File: src/rtl/bloco_operativo.sv
// Operative block: X/H/S registers, operand muxes, adder and a shift-add multiplier FSM.
// Optional sticky overflow flag `ovf` when BO_OVERFLOW_CHK_EN is defined.
module bloco_operativo #(
    parameter int W  = 8,
    parameter int C0 = 1,
    parameter int C1 = 2,
    parameter int C2 = 3
) (
    input  logic         ck,
    input  logic         rst,
    input  logic [W-1:0] x_in,
    input  logic         lx,
    input  logic [1:0]   m0,
    input  logic [1:0]   m1,
    input  logic [1:0]   m2,
    input  logic         h,
    input  logic         lh,
    input  logic         ls,
    input  logic         done,
    output logic         pronto,
    output logic [W-1:0] s_out,
    output logic         valid
`ifdef BO_OVERFLOW_CHK_EN
    ,
    output logic         ovf
`endif
);

`ifdef BO_OVERFLOW_CHK_EN
    // Keep the full-width product so bits above W can flag overflow.
    localparam int PW = 2 * W;
`else
    localparam int PW = W;
`endif
    localparam int CW = $clog2(W + 1);
    localparam logic [W-1:0] C0_W = W'(C0);
    localparam logic [W-1:0] C1_W = W'(C1);
    localparam logic [W-1:0] C2_W = W'(C2);

    typedef enum logic [1:0] {
        IDLE = 2'b00,
        BUSY = 2'b01,
        DONE = 2'b10
    } mult_state_t;

    mult_state_t     state_q;
    logic [PW-1:0]   a_q;
    logic [W-1:0]    b_q;
    logic [PW-1:0]   prod_q;
    logic [CW-1:0]   cnt_q;
    logic            pronto_q;

    logic [W-1:0]    x_q, x_d;
    logic [W-1:0]    h_q, h_d;
    logic [W-1:0]    s_q, s_d;
    logic            valid_q, valid_d;

    logic [W-1:0]    op_a;
    logic [W-1:0]    op_b;
    logic [W-1:0]    alu_sum;
    logic [W-1:0]    alu_res;
    logic            h_load;

    always_comb begin
        op_a = '0;
        case (m0)
            2'b00:   op_a = '0;
            2'b01:   op_a = x_q;
            2'b10:   op_a = C1_W;
            default: op_a = C2_W;
        endcase
        op_b = '0;
        case (m1)
            2'b00:   op_b = h_q;
            2'b01:   op_b = x_q;
            2'b10:   op_b = C0_W;
            default: op_b = '0;
        endcase
    end

`ifdef BO_OVERFLOW_CHK_EN
    logic add_carry;
    assign {add_carry, alu_sum} = {1'b0, op_a} + {1'b0, op_b};
`else
    assign alu_sum = op_a + op_b;
`endif

    assign alu_res = h ? prod_q[W-1:0] : alu_sum;

    // Loading H from a multiply that has not finished would capture garbage.
    assign h_load = lh && !((m2 == 2'b11) && h && !pronto_q);

    always_comb begin
        x_d = x_q;
        if (lx) x_d = x_in;
        h_d = h_q;
        if (h_load) begin
            case (m2)
                2'b00:   h_d = '0;
                2'b01:   h_d = x_q;
                2'b10:   h_d = C0_W;
                default: h_d = alu_res;
            endcase
        end
        s_d = ls ? h_q : s_q;
        valid_d = done;
    end

    always_ff @(posedge ck) begin
        if (rst) begin
            x_q     <= '0;
            h_q     <= '0;
            s_q     <= '0;
            valid_q <= 1'b0;
        end else begin
            x_q     <= x_d;
            h_q     <= h_d;
            s_q     <= s_d;
            valid_q <= valid_d;
        end
    end

    always_ff @(posedge ck) begin
        if (rst) begin
            state_q  <= IDLE;
            a_q      <= '0;
            b_q      <= '0;
            prod_q   <= '0;
            cnt_q    <= '0;
            pronto_q <= 1'b0;
        end else begin
            case (state_q)
                IDLE: begin
                    pronto_q <= 1'b0;
                    if (h) begin
                        a_q     <= PW'(op_a);
                        b_q     <= op_b;
                        prod_q  <= '0;
                        cnt_q   <= '0;
                        state_q <= BUSY;
                    end
                end
                BUSY: begin
                    if (!h) begin
                        prod_q  <= '0;
                        state_q <= IDLE;
                    end else begin
                        if (b_q[0]) prod_q <= prod_q + a_q;
                        a_q   <= a_q << 1;
                        b_q   <= b_q >> 1;
                        cnt_q <= cnt_q + 1'b1;
                        if (cnt_q == CW'(W - 1)) begin
                            state_q  <= DONE;
                            pronto_q <= 1'b1;
                        end
                    end
                end
                DONE: begin
                    if (!h) begin
                        state_q  <= IDLE;
                        pronto_q <= 1'b0;
                    end
                end
                default: begin
                    state_q  <= IDLE;
                    pronto_q <= 1'b0;
                end
            endcase
        end
    end

`ifdef BO_OVERFLOW_CHK_EN
    logic ovf_q, ovf_d;
    logic alu_wide;

    assign alu_wide = h ? (|prod_q[PW-1:W]) : add_carry;

    always_comb begin
        ovf_d = ovf_q;
        if (h_load && (m2 == 2'b11) && alu_wide) ovf_d = 1'b1;
        if (lx) ovf_d = 1'b0;
    end

    always_ff @(posedge ck) begin
        if (rst) ovf_q <= 1'b0;
        else     ovf_q <= ovf_d;
    end

    assign ovf = ovf_q;
`endif

    assign pronto = pronto_q;
    assign s_out  = s_q;
    assign valid  = valid_q;

endmodule

File: config.mk
export PLATFORM = ihp-sg13g2
export DESIGN_NAME = bloco_operativo
export DESIGN_NICKNAME = d
export VERILOG_FILES = /design/src/rtl/bloco_operativo.sv
export SDC_FILE = /design/constraint.sdc
export NUM_CORES = 1
export LEC_CHECK = 0
export BUFFER_PORTS_ARGS = -buffer_cell sg13g2_buf_2
export CAP_MARGIN = 30
export CORE_MARGIN = 35
export CORE_UTILIZATION = 55
export DETAILED_ROUTE_END_ITERATION = 8
export GPL_TIMING_DRIVEN = 0
export HOLD_SLACK_MARGIN = 0.15
export PLACE_DENSITY = 0.75
export SETUP_SLACK_MARGIN = 0.15
export SLEW_MARGIN = 20
export SYNTH_ARGS = -nofsm -noshare
export SYNTH_HDL_FRONTEND = slang
export SYNTH_SLANG_ARGS = --single-unit
File: constraint.sdc
create_clock -name ck -period 2.4 [get_ports ck]
set_input_delay 0 -clock ck [delete_from_list [all_inputs] [get_ports ck]]
set_output_delay 0 -clock ck [all_outputs]
set_load 0.1 [all_outputs]
==> results.tsv, run 1 <==
stage	metric	value	unit
worst_setup_path	path_class	flop to flop	
cells_and_area	regArea	0.00274	mm²
synth	ys_warn_count	1	
worst_setup_path	cp-end-kind	flop	
floorplan	die_h	185	µm
cells_and_area	diodes	0	
global_routing	grt_pass1_wl	26400	µm
clock_tree	root_buffer	buf_4	
clock_tree	cts_inserted_buffers	9	
sta	max_slew_margin	82.9	%
power	power_frac_comb	13.5	%
sta	worstMarginPinSlew	0.429	ns
route	vias_per_cell	6.20	
power	p_int	0.00153	W
worst_setup_path	worstPathRequired	2.52	ns
worst_setup_path	arrival	2.22	ns
clock_tree	postCtsSetupBuffers	0	
power	p_clk_share	18.1	%
outcome	status	complete, no violations	
power	p_sw_share	19.5	%
clock_tree	clkLatencyLatePin	0.25	ns
clock_tree	cts_tree	built	
worst_setup_path	cp_slowest_cell	a221oi_1	
worst_setup_path	cp_slowest_stage_delay	0.28	ns
placement	placed_cell_area	0.00810	mm²
sta	rsz0062_at_grt	false	
floorplan	die-area	0.0342	mm²
worst_setup_path	crit_path_frequent_cell	a221oi_1	
sta	tns	0	ns
worst_setup_path	worstPathMaxFanout	6	
route	wl_metal2	7890	µm
worst_setup_path	cp_cell_sequence	inv_1 -> a221oi_1 -> a22oi_1 -> or3_1 -> a221oi_1 -> o21ai_1 -> buf_4 -> nor4_2 -> mux2_1 -> or4_1	
synth	netlist.area_leader.share	37.7	%
route	wl_per_cell	25.5	µm
sta	finalHoldWorstSlack	0.179	ns
sta	finalCriticalPeriod	2.10	ns
synth	synth_seq_area_share	37.7	%
route	antenna_left	0	
synth	yosys-top-cells-area	dfrbpq_1, nor2_1, a21oi_1, nand2_1, o21ai_1	
cells_and_area	area_growth	18.2	%
clock_tree	clock_path_buffers	2	
clock_tree	cts.clk_slew.worst_paths	0.06	ns
route	wl_metal3	7790	µm
route	metal4_length	1260	µm
cells_and_area	stdcell_area	0.00860	mm²
sta	setup_viol	0	
sta	hold_viol_final	0	
power	powerDensity	222	mW/mm²
power	power_leakage	283	nW
synth	avgSynthCellArea	13.8	µm²
cells_and_area	finalNetCount	690	
placement	place.detailed.hpwl	13500	µm
global_routing	grt_usage	6.68	%
route	finalWirelength	17000	µm
clock_tree	cts_sinks	56	
global_routing	overflow	0	
cells_and_area	drive_above_1_share	8.55	%
sta	fmax	475	MHz
floorplan	taps	0	
power	switching_power	0.000371	W
floorplan	start_util	57.9	%
worst_setup_path	worstSetupStartpointType	flop	
power	pwr-share-seq	68.4	%
cells_and_area	multi_input_area	0.00393	mm²
sta	slew_viol_final	0	
power	fin_total_pwr	0.00191	W
cells_and_area	n_fill_cell	682	
global_routing	first_global_vias	4087	
synth	syn_area	0.00728	mm²
global_routing	grt_max_degree	9	
route	dr_total_vias	4134	
placement	io_buffers	23	
synth	synth_seq_cells	56	
synth	yosysUniqueCellTypes	39	
flow_run	cap_violations	0	
sta	drv_fanout	0	
floorplan	die_w	185	µm
floorplan	core	0.0126	mm²
route	dr.pass1.iters	5	
sta	fin_skew	0.0135	ns
power	max-vdd-ir-drop	5140	µV
sta	timing.final.crit_share	87.7	%
clock_tree	cts-htree-levels	3	
worst_hold_path	hp-class	primary input to flop	
route	initialDrtViolationCount	220	
route	drc_errors	0	
global_routing	antenna_found_initial	0	
floorplan	boundaryPins	31	
floorplan	rows	29	
synth	synth_top_area_cell	dfrbpq_1	
placement	place_congestion	0.489	
synth	syn_inst	528	
## critical path, delay by kind of cell, from the launching register on
kind,cells,cell delay [ns]
buffers and inverters,2,0.20
flip-flops,1,0.24
AND/OR/NAND/NOR,3,0.50
AO/OA/AOI/OAI,4,0.85
multiplexers,1,0.19
## cell usage after synthesis
cell	number
nor2_1	67
nand2_1	61
dfrbpq_1	56
a21oi_1	50
o21ai_1	42
buf_1	34
nor3_1	26
nand2b_1	22
a22oi_1	19
inv_1	18
nand3_1	12
xnor2_1	12
a221oi_1	11
mux2_1	11
nor2b_1	11
a21o_1	9
and2_1	8
buf_8	6
nand3b_1	5
or2_1	5
and3_1	4
buf_4	4
nor4_1	4
or3_1	4
or4_1	4
nand2_2	3
nand2b_2	3
nand4_1	3
xor2_1	3
nor3_2	2
a21oi_2	1
and4_1	1
buf_16	1
buf_2	1
mux2_2	1
nor2_2	1
nor4_2	1
or3_2	1
tiehi	1
## per-layer routing
layer	up-vias	track usage, %	part of all wire (%)
Metal1	2079	-	-
Metal2	1841	15.6	46
Metal3	206	11.1	46
Metal4	8	0.437	7.4
Metal5	-	0	0.45
## repair_timing
item	4_1_cts	5_1_grt
setup endpoints to repair	0	0
gates resized for setup	0	0
hold endpoints to repair	29	0
hold buffers	23	0
## layout by cell type, fill, tap and decap left out, types with 19 or more instances in the layout
cell type / instances
a21oi_1: 50
a22oi_1: 19
buf_1: 63
buf_2: 24
dfrbpq_1: 56
dlygate4sd3_1: 23
nand2_1: 61
nand2b_1: 22
nor2_1: 67
nor3_1: 26
o21ai_1: 42
tiehi: 56
## registers in the layout (all words and copies together) (netlist names)
register and count:
a_q 8, b_q 8, cnt_q 4, h_q 8, prod_q 8, pronto 1, s_out 8, state_q 2
valid 1, x_q 8
## logic make-up (layout without fill, tap and decap cells)
kind of cell / Yosys count / count (layout) / share of synthesized area (%)
other: 1 / 56 / 0.0997
buffers and inverters: 64 / 148 / 8.23
xor gates and xnor gates: 15 / 15 / 2.99
and+or+nand+nor: 248 / 248 / 29.7
DFF: 56 / 56 / 37.7
muxes: 12 / 12 / 3.02
AOI/OAI and AO/OA: 132 / 132 / 18.3
## cell type report
class	instances	share of cell area, %
plain buffers	46	5.82
clock buffers	9	1.52
inverters	18	1.14
multi-input cells	407	45.7
flip-flops and latches	56	31.9
tie cells	56	4.72
repair buffers	75	9.24
## power groups by stage
stage	combinational, W	sequential [W]	clock, W
floorplan	0.000153	0.00133	0
global placement	0.000208	0.00132	0
detailed placement	0.000226	0.00132	0
CTS	0.000250	0.00130	0.000355
global route	0.000278	0.00130	0.000386
finish	0.000258	0.00130	0.000345
## path summary, 6_finish.rpt
check | startpoint | to | slack (ns) | cells after the start
max | x_q[0] | h_q[7] | 0.30 | 10
min | m2[1] | h_q[4] | 0.18 | 5
max reg2reg | x_q[0] | h_q[7] | 0.30 | 10
min reg2reg | s_out[5] | s_out[5] | 0.31 | 2
## through the flow
stage | instances | setup slack [ns] | utilization, %
finish | 667 | 0.296 | 68.4
CTS | 667 | 0.337 | 68.4
detailed placement | 635 | 0.337 | 64.4
floorplan | 583 | 0.662 | -
global placement | 606 | 0.411 | 62.7
global route | 667 | 0.198 | 68.4
(Power assumes the default switching activity.)
==> inputs of run 2 (changes only) <==
--- a/config.mk
+++ b/config.mk
@@ -7,6 +7,7 @@
 export LEC_CHECK = 0
 export BUFFER_PORTS_ARGS = -buffer_cell sg13g2_buf_2
 export CAP_MARGIN = 30
+export CORE_ASPECT_RATIO = 0.5
 export CORE_MARGIN = 35
 export CORE_UTILIZATION = 55
 export DETAILED_ROUTE_END_ITERATION = 8
==> results.tsv, run 2 (same netlist as run 1, synthesis figures left out) <==
stage	metric	value	unit	change
sta	fin_skew	0.00466	ns	-0.00883 ns
worst_setup_path	r2r_setup_slack	0.36	ns	+0.06 ns
sta	finalHoldWorstSlack	0.152	ns	-0.0270 ns
sta	hold_viol_final	0		unchanged
placement	dpl.cell_count	635		unchanged
route	finalWirelength	16300	µm	-3.9%
clock_tree	cts_sinks	56		unchanged
worst_hold_path	hp-class	primary input to flop		
worst_setup_path	setup.worst_path.end	h_q[7]		
global_routing	grt_max_degree	9		unchanged
sta	tns	0	ns	unchanged
cells_and_area	layout_common_cells	nor2_1, buf_1, nand2_1		
worst_setup_path	crit_path_frequent_cell	a221oi_1		
power	powerDensity	239	mW/mm²	+7.9%
floorplan	boundaryPins	31		unchanged
cells_and_area	finalNetCount	686		-0.58%
route	vias_per_cell	6.01		-3.0%
sta	rsz0062_at_grt	false		
worst_setup_path	worstPathRequired	2.46	ns	-0.06 ns
worst_setup_path	arrival	2.10	ns	-0.12 ns
floorplan	die_w	233	µm	+26%
worst_setup_path	cp_cell_sequence	inv_1 -> a221oi_1 -> a22oi_1 -> or3_1 -> a221oi_1 -> o21ai_1 -> buf_4 -> nor4_2 -> mux2_1 -> or4_1		
cells_and_area	drive_above_1_share	8.60	%	+0.052 points
clock_tree	cts-htree-levels	3		unchanged
floorplan	rows	20		-31%
placement	place_congestion	0.485		-0.96%
placement	place.detailed.hpwl	13100	µm	-3.1%
sta	drv_fanout	0		unchanged
global_routing	grt_usage	6.04	%	-0.64 points
sta	max_slew_margin	87.2	%	+4.3 points
sta	slew_viol_final	0		unchanged
worst_setup_path	worstPathMaxFanout	6		unchanged
floorplan	die_h	151	µm	-18%
worst_setup_path	r2r_start	x_q[0]		
clock_tree	cts_inserted_buffers	9		unchanged
worst_setup_path	reg2reg_depth	10		unchanged
global_routing	overflow	0		unchanged
worst_setup_path	cp_slowest_cell	a221oi_1		
worst_setup_path	crit_cells	10		unchanged
route	drc_errors	0		unchanged
power	power_leakage	272	nW	-4.0%
floorplan	start_util	59.3	%	+1.5 points
clock_tree	root_buffer	buf_8		
worst_setup_path	crit_family	compound AO/OA/AOI/OAI gates		
worst_setup_path	cp_slowest_stage_delay	0.27	ns	about the same
flow_run	cap_violations	0		unchanged
global_routing	grt_pass1_wl	25400	µm	-3.8%
worst_setup_path	crit_start	x_q[0]		
clock_tree	cts_tree	built		
sta	timing.final.crit_share	85.0	%	-2.7 points
route	dr.pass1.iters	5		unchanged
floorplan	core	0.0123	mm²	-2.5%
clock_tree	clock_path_buffers	2		unchanged
worst_setup_path	path_class	flop to flop		
sta	setup_viol	0		unchanged
route	wl_per_cell	24.7	µm	-3.3%
sta	fmax	490	MHz	+3.2%
placement	io_buffers	23		unchanged
cells_and_area	layoutNonFillerInstCount	663		-0.60%
outcome	status	complete, no violations		
route	dr_total_vias	3985		-3.6%
placement	dp_slack	0.367	ns	+0.0291 ns
worst_setup_path	worstSetupStartpointType	flop		
power	max-vdd-ir-drop	2090	µV	-59%
worst_setup_path	r2r_end	h_q[7]		
cells_and_area	final_common_cell	nor2_1		
clock_tree	postCtsSetupBuffers	0		unchanged
floorplan	die-area	0.0352	mm²	+2.9%
global_routing	first_global_vias	3968		-2.9%
route	antenna_left	0		unchanged
clock_tree	clkLatencyLatePin	0.18	ns	-0.07 ns
cells_and_area	n_fill_cell	611		-10%
worst_setup_path	path_buf_inv	2		unchanged
sta	setup_slack	0.360	ns	+0.0643 ns
sta	worstMarginPinSlew	0.321	ns	-0.109 ns
cells_and_area	area_growth	18.4	%	
route	initialDrtViolationCount	262		+19%
clock_tree	cts.clk_slew.worst_paths	0.03	ns	-0.03 ns
sta	finalCriticalPeriod	2.04	ns	-0.0643 ns
global_routing	antenna_found_initial	0		unchanged
floorplan	taps	0		unchanged
cells_and_area	diodes	0		unchanged
worst_setup_path	cp-end-kind	flop		
-- run 2: cell types whose count changed in the layout (fill, tap and decap cells not counted), sizes merged --
| cell | delta |
|---|---|
| dlygate4sd3 | -4 |
-- run 2: area by class of cell --
type | instances | area [µm²] | share of cell area [%]
clock buffer | 9 | 212 | 2.46
tie | 56 | 406 | 4.72
multi-input combinational | 407 | 3930 | 45.6
sequential | 56 | 2740 | 31.8
timing repair buffer | 71 | 729 | 8.46
buffer | 46 | 501 | 5.81
inverter | 18 | 98.0 | 1.14
-- run 2: worst min-delay path by stage --
| stage | start | to | slack [ns] | depth (start not counted) |
|---|---|---|---|---|
| final | lx | x_q[4] | 0.15 | 3 |
| after global routing | lx | x_q[4] | 0.16 | 3 |
| after CTS | lx | x_q[4] | 0.15 | 3 |
| after detailed placement | done | valid | 0.16 | 2 |
| after global placement | done | valid | 0.16 | 2 |
| after floorplan | done | valid | 0.09 | 1 |
-- run 2: layer usage --
layer | wire length [µm] | vias up | GRT usage (%)
Metal1 | - | 2071 | -
Metal2 | 7600 | 1771 | 13.3
Metal3 | 7950 | 141 | 10.9
Metal4 | 788 | 2 | 0.119
Metal5 | 4 | - | 0
-- run 2: stage by stage --
step	power, W	utilization (%)	area, µm²
floorplan	0.00148	-	7680
global placement	0.00153	64.3	7890
detailed placement	0.00155	66.0	8100
CTS	0.00207	70.3	8620
global route	0.00213	70.3	8620
finish	0.00206	70.3	8620
-- run 2: tightest hold or removal path: stages --
cell	delay, ns
buf_1	0.12
nand2b_1	0.10
a21oi_1	0.07
-- run 2: where the power goes --
part	internal, W	total (W)	switching [W]
clock network	0.000276	0.000502	0.000225
registers	0.00130	0.00131	0.0000140
logic	0.000103	0.000249	0.000146
total	0.00167	0.00206	0.000385
-- run 2: what timing repair did --
item / in CTS / in global routing
endpoints found under the hold margin: 20 / 0
setup endpoints to repair: 0 / 0
hold buffers: 19 / 0
resized for setup: 0 / 0
==> inputs of run 3 (changes only) <==
==> constraint.sdc (replaced) <==
create_clock -name ck -period 2.14 [get_ports ck]
set_input_delay 0 -clock ck [delete_from_list [all_inputs] [get_ports ck]]
set_output_delay 0 -clock ck [all_outputs]
set_load 0.1 [all_outputs]
==> results.tsv, run 3 (same netlist as run 1, synthesis figures left out) <==
stage	metric	value	unit	change
outcome	status	complete, no violations		
clock_tree	cts_sinks	56		unchanged
clock_tree	clock_path_buffers	2		unchanged
route	vias_per_cell	6.04		+0.42%
route	finalWirelength	16500	µm	+1.2%
worst_setup_path	worstSetupStartpointType	primary input		
flow_run	cap_violations	0		unchanged
clock_tree	root_buffer	buf_8		
cells_and_area	layout_common_cells	nor2_1, buf_1, nand2_1		
global_routing	top_usage_layer	Metal2		
cells_and_area	final_common_cell	nor2_1		
worst_setup_path	worstPathRequired	2.20	ns	-0.26 ns
sta	setup_viol	0		unchanged
route	dr_total_vias	4026		+1.0%
worst_setup_path	cp_slowest_cell	dlygate4sd3_1		
sta	drv_fanout	0		unchanged
global_routing	grt_max_degree	9		unchanged
sta	worstMarginPinSlew	0.328	ns	+0.00697 ns
floorplan	start_util	59.3	%	unchanged
worst_setup_path	r2r_start	x_q[2]		
cells_and_area	stdcell_area	0.00866	mm²	+0.53%
cells_and_area	n_fill_cell	609		-0.33%
route	dr.pass1.iters	5		unchanged
worst_setup_path	arrival	1.98	ns	-0.12 ns
clock_tree	cts_tree	built		
worst_setup_path	path_class	primary input to flop		
cells_and_area	area_growth	19.0	%	
global_routing	grt_pass1_wl	25500	µm	+0.20%
sta	fmax	521	MHz	
floorplan	core	0.0123	mm²	unchanged
worst_hold_path	hold_end	x_q[4]		
clock_tree	cts-htree-levels	3		unchanged
clock_tree	cts_inserted_buffers	9		unchanged
worst_setup_path	cp_slowest_stage_delay	0.38	ns	+0.11 ns
global_routing	grt_usage	6.06	%	+0.019 points
worst_hold_path	hp-class	primary input to flop		
clock_tree	clkLatencyLatePin	0.18	ns	about the same
cells_and_area	finalNetCount	690		+0.58%
cells_and_area	drive_above_1_share	9.30	%	+0.70 points
sta	timing.final.crit_share	89.6	%	
placement	place.detailed.hpwl	13100	µm	unchanged
power	power_leakage	269	nW	-0.85%
sta	rsz0062_at_grt	false		
cells_and_area	final_core_util	70.6	%	+0.37 points
global_routing	use_metal3	10.9	%	about the same
floorplan	die-area	0.0352	mm²	unchanged
cells_and_area	diodes	0		unchanged
worst_hold_path	worstHoldStart	lx		
floorplan	die_w	233	µm	unchanged
floorplan	die_h	151	µm	unchanged
power	fin_total_pwr	0.00232	W	+12%
sta	hold_viol_final	0		unchanged
placement	place_congestion	0.485		unchanged
worst_setup_path	r2r_end	h_q[7]		
global_routing	metal4_usage	0.130	%	+0.012 points
route	drc_errors	0		unchanged
power	powerDensity	267	mW/mm²	+12%
worst_setup_path	reg2reg_depth	9		-1
placement	io_buffers	23		unchanged
sta	fin_skew	0.00407	ns	-0.000589 ns
global_routing	antenna_found_initial	0		unchanged
floorplan	boundaryPins	31		unchanged
floorplan	rows	20		unchanged
worst_setup_path	cp_cell_sequence	dlygate4sd3_1 -> buf_8 -> nand3b_1 -> nor3_1 -> a21oi_1 -> a221oi_1 -> o21ai_1 -> buf_4 -> nor4_2 -> mux2_1 -> or4_1		
worst_setup_path	cp-end-kind	flop		
global_routing	first_global_vias	3975		+0.18%
global_routing	overflow	0		unchanged
sta	setup_slack	0.222	ns	-0.138 ns
sta	slew_viol_final	0		unchanged
worst_setup_path	r2r_setup_slack	0.23	ns	-0.13 ns
route	antenna_left	0		unchanged
route	wl_per_cell	24.8	µm	+0.57%
sta	tns	0	ns	unchanged
placement	placed_cell_area	0.00810	mm²	unchanged
sta	finalCriticalPeriod	1.92	ns	
sta	max_slew_margin	86.9	%	-0.28 points
power	max-vdd-ir-drop	2340	µV	+12%
global_routing	grtUsagemetal2	13.4	%	+0.083 points
floorplan	taps	0		unchanged
worst_setup_path	worstPathMaxFanout	7		+1
placement	dp_slack	0.107	ns	-0.260 ns
clock_tree	cts.clk_slew.worst_paths	0.03	ns	about the same
worst_hold_path	hold_path_depth	3		unchanged
route	initialDrtViolationCount	280		+6.9%
[run 3: cell count changes in the layout (fill, tap and decap cells not counted)]
cell,previous run,this run
nor2b_1,11,10
nor2b_2,0,1
nor3_2,2,3
and2_2,0,1
nor3_1,26,25
buf_2,24,26
and2_1,8,7
buf_1,63,65
[run 3: through the flow]
step	hold WS (ns)	std cells
after floorplan	0.0901	583
after global placement	0.155	606
after detailed placement	0.160	635
after CTS	0.151	664
after global routing	0.157	667
final	0.150	667
[run 3: what timing repair did]
| action | CTS | global route |
|---|---|---|
| setup buffers | 1 | 3 |
| endpoints found under the hold margin | 20 | 0 |
| setup endpoints to repair | 1 | 2 |
| gates resized for setup | 0 | 4 |
| hold buffers | 19 | 0 |
| pin swaps | 1 | 4 |
[run 3: area by class of cell]
class | instances | area [µm²] | share of cell area, %
tie cells | 56 | 406 | 4.69
multi-input cells | 407 | 3940 | 45.5
clock buffers | 9 | 212 | 2.45
flip-flops and latches | 56 | 2740 | 31.7
repair buffers | 75 | 762 | 8.80
plain buffers | 46 | 501 | 5.78
inverters | 18 | 98.0 | 1.13
[run 3: worst max path at each step]
stage,start,end,slack (ns),depth (start not counted)
global placement,x_q[0],h_q[7],0.14,10
detailed placement,m1[0],h_q[7],0.11,12
floorplan,x_q[0],h_q[7],0.40,10
global route,x_q[0],h_q[7],0.14,10
CTS,m0[0],h_q[7],0.20,14
finish,m0[0],h_q[7],0.22,11
[run 3: where the power goes]
| group | total, W | internal (W) | switching, W |
|---|---|---|---|
| registers | 0.00147 | 0.00145 | 0.0000160 |
| logic | 0.000283 | 0.000118 | 0.000165 |
| clock network | 0.000565 | 0.000310 | 0.000255 |
[run 3: layer usage]
metal / share of wire (%) / wire (µm)
Metal2: 46 / 7690
Metal3: 48 / 7980
Metal4: 5.0 / 828
Metal5: 0.22 / 37
[run 3: critical path: cells and delay by family]
kind	cells	cell delay (ns)
simple gates	4	0.74
mux	1	0.19
buf+inv	3	0.59
compound gates	3	0.46
